===== src/rtl/memory_pkg.sv =====
// Shared constants and types for the four-client RAM arbiter.
package memory_pkg;

    localparam int ADDR_WIDTH = 7;
    localparam int DATA_WIDTH = 8;
    localparam int NUM_PORTS  = 4;
    localparam int MEM_DEPTH  = 128;

    typedef logic [ADDR_WIDTH-1:0] addr_t;
    typedef logic [DATA_WIDTH-1:0] data_t;
    typedef logic [1:0]            port_sel_t;

endpackage : memory_pkg


===== src/rtl/memory_array.sv =====
// Single-port RAM with synchronous write, asynchronous whole-array clear and a
// combinational read path. The read value is captured one level up in the
// per-client output registers, which gives the one-clock read latency and the
// read-before-write behaviour (the register samples the word before the write
// lands on the same edge).
module memory_array #(
    parameter int ADDR_WIDTH = memory_pkg::ADDR_WIDTH,
    parameter int DATA_WIDTH = memory_pkg::DATA_WIDTH
) (
    input  logic                  clk,
    input  logic                  rst,
    input  logic                  we,
    input  logic                  re,
    input  logic [ADDR_WIDTH-1:0] addr,
    input  logic [DATA_WIDTH-1:0] din,
    output logic [DATA_WIDTH-1:0] dout
);

    localparam int DEPTH = 1 << ADDR_WIDTH;

    logic [DATA_WIDTH-1:0] mem_q [DEPTH];

    // Storage: every word is cleared while rst is high, otherwise one write per edge.
    always_ff @(posedge clk or posedge rst) begin
        if (rst) begin
            for (int i = 0; i < DEPTH; i++) begin
                mem_q[i] <= '0;
            end
        end else if (we) begin
            mem_q[addr] <= din;
        end
    end

    // Read path: word at the current address, zero when no read is requested.
    assign dout = re ? mem_q[addr] : '0;

endmodule : memory_array


===== src/rtl/memory_controller.sv =====
// Time-multiplexed arbiter: `state` picks which of four clients drives the
// single RAM port this cycle; each client owns a registered read-data output
// that only updates when that client is selected, enabled and reading.
module memory_controller #(
    parameter int ADDR_WIDTH = memory_pkg::ADDR_WIDTH,
    parameter int DATA_WIDTH = memory_pkg::DATA_WIDTH
) (
    input  logic                  clk,
    input  logic                  rst,
    input  logic                  en,
    input  logic [1:0]            state,
    input  logic                  read0,
    input  logic                  read1,
    input  logic                  read2,
    input  logic                  read3,
    input  logic                  write0,
    input  logic                  write1,
    input  logic                  write2,
    input  logic                  write3,
    input  logic [ADDR_WIDTH-1:0] address0,
    input  logic [ADDR_WIDTH-1:0] address1,
    input  logic [ADDR_WIDTH-1:0] address2,
    input  logic [ADDR_WIDTH-1:0] address3,
    input  logic [DATA_WIDTH-1:0] input_data0,
    input  logic [DATA_WIDTH-1:0] input_data1,
    input  logic [DATA_WIDTH-1:0] input_data2,
    input  logic [DATA_WIDTH-1:0] input_data3,
    output logic [DATA_WIDTH-1:0] output_data0,
    output logic [DATA_WIDTH-1:0] output_data1,
    output logic [DATA_WIDTH-1:0] output_data2,
    output logic [DATA_WIDTH-1:0] output_data3
);

    import memory_pkg::*;

    // Per-client request bundles gathered into indexable form.
    logic [NUM_PORTS-1:0]  rd_vec;
    logic [NUM_PORTS-1:0]  wr_vec;
    logic [ADDR_WIDTH-1:0] addr_arr [NUM_PORTS];
    logic [DATA_WIDTH-1:0] din_arr  [NUM_PORTS];

    assign rd_vec      = {read3, read2, read1, read0};
    assign wr_vec      = {write3, write2, write1, write0};
    assign addr_arr[0] = address0;
    assign addr_arr[1] = address1;
    assign addr_arr[2] = address2;
    assign addr_arr[3] = address3;
    assign din_arr[0]  = input_data0;
    assign din_arr[1]  = input_data1;
    assign din_arr[2]  = input_data2;
    assign din_arr[3]  = input_data3;

    port_sel_t             sel;
    logic                  ram_we;
    logic                  ram_re;
    logic [ADDR_WIDTH-1:0] ram_addr;
    logic [DATA_WIDTH-1:0] ram_din;
    logic [DATA_WIDTH-1:0] ram_dout;

    assign sel = state;

    // 4:1 request mux; en gates both directions so a disabled cycle is a no-op.
    always_comb begin
        ram_we   = en & wr_vec[sel];
        ram_re   = en & rd_vec[sel];
        ram_addr = addr_arr[sel];
        ram_din  = din_arr[sel];
    end

    memory_array #(
        .ADDR_WIDTH (ADDR_WIDTH),
        .DATA_WIDTH (DATA_WIDTH)
    ) u_memory_array (
        .clk  (clk),
        .rst  (rst),
        .we   (ram_we),
        .re   (ram_re),
        .addr (ram_addr),
        .din  (ram_din),
        .dout (ram_dout)
    );

    // Load enable per client: only the selected client's register may update.
    logic [NUM_PORTS-1:0] load_vec;

    generate
        for (genvar gi = 0; gi < NUM_PORTS; gi++) begin : g_load
            assign load_vec[gi] = ram_re && (sel == port_sel_t'(gi));
        end
    endgenerate

    logic [DATA_WIDTH-1:0] out_q [NUM_PORTS];
    logic [DATA_WIDTH-1:0] out_d [NUM_PORTS];

    // Next-state for the read-data registers: capture RAM data or hold.
    always_comb begin
        for (int p = 0; p < NUM_PORTS; p++) begin
            out_d[p] = out_q[p];
            if (load_vec[p]) begin
                out_d[p] = ram_dout;
            end
        end
    end

    // Read-data registers, cleared asynchronously with the RAM.
    always_ff @(posedge clk or posedge rst) begin
        if (rst) begin
            for (int p = 0; p < NUM_PORTS; p++) begin
                out_q[p] <= '0;
            end
        end else begin
            for (int p = 0; p < NUM_PORTS; p++) begin
                out_q[p] <= out_d[p];
            end
        end
    end

    assign output_data0 = out_q[0];
    assign output_data1 = out_q[1];
    assign output_data2 = out_q[2];
    assign output_data3 = out_q[3];

endmodule : memory_controller


===== config.mk =====
export PLATFORM = ihp-sg13g2
export DESIGN_NAME = memory_controller
export DESIGN_NICKNAME = d
export VERILOG_FILES = /design/src/rtl/memory_pkg.sv /design/src/rtl/memory_array.sv /design/src/rtl/memory_controller.sv
export SDC_FILE = /design/constraint.sdc
export NUM_CORES = 2
export LEC_CHECK = 0
export BUFFER_PORTS_ARGS = -buffer_cell sg13g2_buf_2
export CORE_ASPECT_RATIO = 1.5
export CORE_MARGIN = 24
export CORE_UTILIZATION = 41
export DETAILED_ROUTE_END_ITERATION = 8
export GPL_ROUTABILITY_DRIVEN = 0
export PLACE_DENSITY = 0.72
export SYNTH_ARGS = -nofsm -noshare
export SYNTH_HDL_FRONTEND = slang
export SYNTH_SLANG_ARGS = --single-unit
export TNS_END_PERCENT = 100

===== constraint.sdc =====
create_clock -name clk -period 18.4 [get_ports clk]
set_clock_uncertainty 0.15 [all_clocks]
set_input_delay 0 -clock clk [delete_from_list [all_inputs] [get_ports clk]]
set_output_delay 0 -clock clk [all_outputs]
set_load 0.005 [all_outputs]

---- Yosys cells after proc, flatten, opt, wreduce, memory -nomap -nowiden ----
Cells that the tools add are included.
cells by class
  order comparisons ....................... 4
  equality and inequality tests ........... 3
  muxes and demuxes ....................... 17
  bitwise logic cells ..................... 4
  reductions and logical operators ........ 6
operator list
  cell                                                                    number
  1024-bit bitwise mux                                                    1
  8-bit binary-select mux with 7-bit select                               1
  8-bit demux with 7-bit select                                           1
  8-bit 2-to-1 mux                                                        6
  8-bit binary-select mux with 2-bit select                               1
  7-bit binary-select mux with 2-bit select                               1
  7-bit 2-to-1 mux                                                        2
  8-bit >= comparator (second input constant)                             1
  8-bit by 1-bit < comparator with 1-bit output (second input constant)   1
  7-bit inverter with 8-bit output                                        1
  1-bit logical AND                                                       5
  1-bit binary-select mux with 2-bit select                               2
  2-bit equality test (second input constant)                             2
  3-bit >= comparator (second input constant)                             1
  2-bit by 3-bit < comparator with 1-bit output (second input constant)   1
  2-bit inverter with 3-bit output                                        1
  1-bit bitwise AND                                                       2
  2-bit by 1-bit equality test with 1-bit output (second input constant)  1
  2-bit logical NOT                                                       1
  1-bit 2-to-1 mux                                                        2
storage, ports and cells
  register bits ........................... 1056
  input port bits ......................... 73
  output and inout bits ................... 32
  word-level logic and storage cells ...... 166

---- Logic depth before layout (Yosys ltp) ----
  word-level depth ........................ 10
  mapped depth ............................ 15
  mapped depth without buffers ............ 8

---- Hierarchy ----
From an unflattened synthesis, not the netlist that was laid out.
second synthesis, totals
  cell total of the unflattened synthesis .. 3804
  area, all modules ....................... 92571.0 sq um
by module, submodules not included
  module             times used  cells each  area an instance (sq um)  sequential area each (sq um)
  memory_array       1           3706        89573.6                   50164.5
  memory_controller  1           98          2997.4                    1567.6

---- Least setup slack after synthesis ----
No wires, ideal clock.
  path type ............................... input to register
  start ................................... input port state[1]
  end ..................................... register out_q (netlist bit output_data0[2])
  setup time .............................. 122 ps
  arrival time ............................ 1470 ps
  data required time ...................... 18128 ps
  setup slack ............................. 16659 ps
  cell stages on the path ................. 12
  path buffers ............................ 6
  cell sequence ........................... buf_16 > mux4_1 > buf_8 > buf_16 > buf_8 > buf_4 > mux4_1 > mux2_1 > a221oi_1 > nand4_1 > buf_4 > mux2_1
between the ends
  cells in the longest elaborated chain, start to end .. 9
  elaborated cells on any way between the ends .. 14
  classes of those cells .................. mux (9); bitwise (3); reduce/logical (2)
RTL lines
  what                                                    RTL line                  text
  from (decl)                                             memory_controller.sv:11   input logic [1:0] state,
  2-bit inverter with 3-bit output (implied by the code)  memory_controller.sv:66   ram_addr = addr_arr[sel];
  7-bit binary-select mux with 2-bit select               memory_controller.sv:66
  7-bit 2-to-1 mux (implied by the code) (2 in series)    memory_controller.sv:66
  7-bit inverter with 8-bit output (implied by the code)  memory_array.sv:35        assign dout = re ? mem_q[addr] : '0;
  8-bit binary-select mux with 7-bit select               memory_array.sv:35
  8-bit 2-to-1 mux (implied by the code) (2 in series)    memory_array.sv:35
  8-bit 2-to-1 mux                                        memory_array.sv:35
  to (signal, indexed assignment)                         memory_controller.sv:113  out_q[p] <= out_d[p];
  to (decl)                                               memory_controller.sv:92   logic [DATA_WIDTH-1:0] out_q [NUM_PORTS];
Parallel ways exist; a longest one is shown, timed or not. The select of a mux whose other input is x is not followed.
A chain may end at the register's enable or synchronous reset.

---- Worst setup path in the final report ----
  start ................................... input port state[1]
  end ..................................... register out_q (netlist bit output_data1[7])
Same word-level chain as after synthesis.

==> results.toml <==
[logic_synthesis]
synth_top_cell_area_share = 0.555
netlist_instances = 3856
synth_cell_types = 35
synth.most_common_cell = "mux2_1"
synth_top_flop_cell = "dfrbpq_1"
synth_commonest_cells = "mux2_1 (1185), dfrbpq_1 (1056), a22oi_1 (168)"
synth_area_mm2 = 0.0932
postSynthNetCount = 3929
ys_seq_area_frac = 0.555
ys.warnings.count = 1
synth.avg_cell_area_um2 = 24.2
synth_area_leaders = "dfrbpq_1 (55%), mux2_1 (23%), mux4_1 (3.8%)"
ys_seq_elements = 1056
yosysTopAreaCell = "dfrbpq_1"

[min_path]
hold_path_class = "primary input to flop"

[clock_tree]
cts_tree = "done"
h-tree-depth = 5
postCtsSetupBuffers = 0
clk_pin_slew_ps = 30
ctsLongestPathBuffers = 4
numCtsBuffers = 181
clock_sinks = 1056
clk_latency_ps = 430
cts-root-buf = "buf_16"
post_cts_resized = 0

[sta]
finalSetupViolCount = 0
rsz0062_at_grt = "no"
drv_fanout = 1
fin_setup_tns_ps = 0
fin_ws_ps = 14480
tightestPinTransition_ps = 1160
slew_viol_final = 0
timing.final.crit_share = 0.213
min_period_ps = 3920
clock.fmax_mhz = 255
whs_ps = 59.0
hold_viol = 0
relSlewSlack = 0.539

[detailed_routing]
routed-wl-metal4_mm = 19.6
drt-vias-per-instance = 8.29
wl_metal3_mm = 94.4
drt_iter0_drc = 3265
vias = 35235
drc_errors = 0
wl_metal2_mm = 112
ant_nets = 0
wl_mm = 228
post_drt_wl_per_cell_um = 53.5
dr.pass1.iters = 5

[cells_and_area]
layout.nets = 4320
areaGrowthSynthToFinish_pct = 8.15
num_antenna_cells = 0
fillerInstances = 12213
final_layout_size_suffix_gt1_frac = 0.0718
post-route-util = 0.448

[place]
portBuffers = 104
dp_slack_ps = 14160
hpwlAfterDp_mm = 171

[critical_path]
crit_family = "buffers and inverters"
path_class = "primary input to flop"
crit_path_max_fanout = 8
cp_cell_sequence = "buf_2, buf_1, mux4_1, buf_1, buf_1, buf_1, buf_1, buf_1, buf_1, mux4_1, a22oi_1, a21oi_1, a221oi_1, nand4_1, mux2_1"
start_kind = "primary input"
cpMostUsedCell = "buf_1"
critPathSlowestCell = "buf_1"
critPathBufInv = 8
slowest_delay_ps = 460
required_ps = 18540
crit_arrival_ps = 4050
critPathCaptureType = "flop"

[global_routing]
overflow = 0
grt_use_total = 0.104
antenna_found_initial = 0
grt_pass1_vias = 35771
grt_start_max_net_pins = 17
grt_pass1_wl_mm = 321

[die]
design.core.area_mm2 = 0.225
die_h_um = 632
io_pins = 105
nWellTaps = 0
fp.dieArea_mm2 = 0.276
row_count = 153
initial_core_util = 0.414
die_width_um = 437

[power]
p_leak_nw = 8540
powerDensity_mw_per_mm2 = 61.9
total_power_w = 0.00624
ir_drop_v = 0.00100

[status]
outcome = "complete, but fails checks"
violations = "max-fanout violations"

[flow_run]
cap_violations = 0
## path summary, 6_finish.rpt
path / cells after the start / startpoint / slack (ps) / to
worst max register to register: 6 / u_memory_array.mem_q[278]$_DFFE_PP0P_ / 16150 / output_data0[6]$_DFFE_PP0P_
max in group asynchronous: 14 / rst / 15140 / u_memory_array.mem_q[181]$_DFFE_PP0P_
worst min-delay path: 4 / input_data0[2] / 60 / u_memory_array.mem_q[426]$_DFFE_PP0P_
worst min register to register: 2 / output_data2[3]$_DFFE_PP0P_ / 150 / output_data2[3]$_DFFE_PP0P_
min in group asynchronous: 4 / rst / 380 / u_memory_array.mem_q[961]$_DFFE_PP0P_
worst max-delay path: 15 / state[1] / 14480 / output_data1[7]$_DFFE_PP0P_
## state kept, by name, summed over array words and instances (netlist names)
signal,flops
u_memory_array.mem_q,1024
output_data2,8
output_data0,8
output_data3,8
output_data1,8
## what timing repair did
| action | 4_1_cts | 5_1_grt |
|---|---|---|
| setup endpoints to repair | 0 | 0 |
| hold buffers | 22 | 0 |
| hold endpoints to repair | 84 | 0 |
## final cells by class
class / count / area, um^2 / area share
clock buffer: 185 / 8390 / 0.0832
inverter: 43 / 234 / 0.00232
multi-input combinational: 2277 / 35100 / 0.348
sequential: 1056 / 51700 / 0.513
timing repair buffer: 688 / 5380 / 0.0534
## logic make-up after synthesis
logic type,after synthesis,share of synthesized area
buf+inv,523,0.0687
compound gates,439,0.0536
flops,1056,0.555
mux,1279,0.269
simple gates,559,0.0537
## worst reg2reg max path, stage by stage, from the launching register on
cell	delay [ps]
dfrbpq_1	180
mux4_1	230
nand2_1	60
o21ai_1	250
a221oi_1	530
nand4_1	500
mux2_1	210
## per-layer routing
metal / global-route usage / share of wire / vias to the layer above
Metal5: 0.00183 / 0.0074 / -
Metal4: 0.0159 / 0.086 / 103
Metal3: 0.155 / 0.42 / 1676
Metal2: 0.255 / 0.49 / 17750
Metal1: - / - / 15706
## stage by stage
| step | cell area (um^2) | std cells |
|---|---|---|
| finish | 101000 | 4249 |
| global route | 101000 | 4249 |
| CTS | 101000 | 4249 |
| detailed placement | 92100 | 4042 |
| global placement | 92100 | 4042 |
| floorplan | 93200 | 3856 |
## where the power goes
group	switching [W]	internal (W)	total, W
combinational	0.000312	0.000243	0.000556
clock	0.000727	0.00146	0.00220
sequential	0.0000763	0.00341	0.00349
total	0.00111	0.00512	0.00624
## layout by cell type (no fill, tap or decap), types with 67 or more instances in the layout
master    count
a22oi_1     168
a221oi_1    109
mux4_1       94
a21oi_1      67
mux2_1     1185
buf_2       104
nand2_1     108
dfrbpq_1   1056
buf_1       562
buf_16      185
nor2_1      132
No activity file was read; power rests on OpenSTA's default activity.
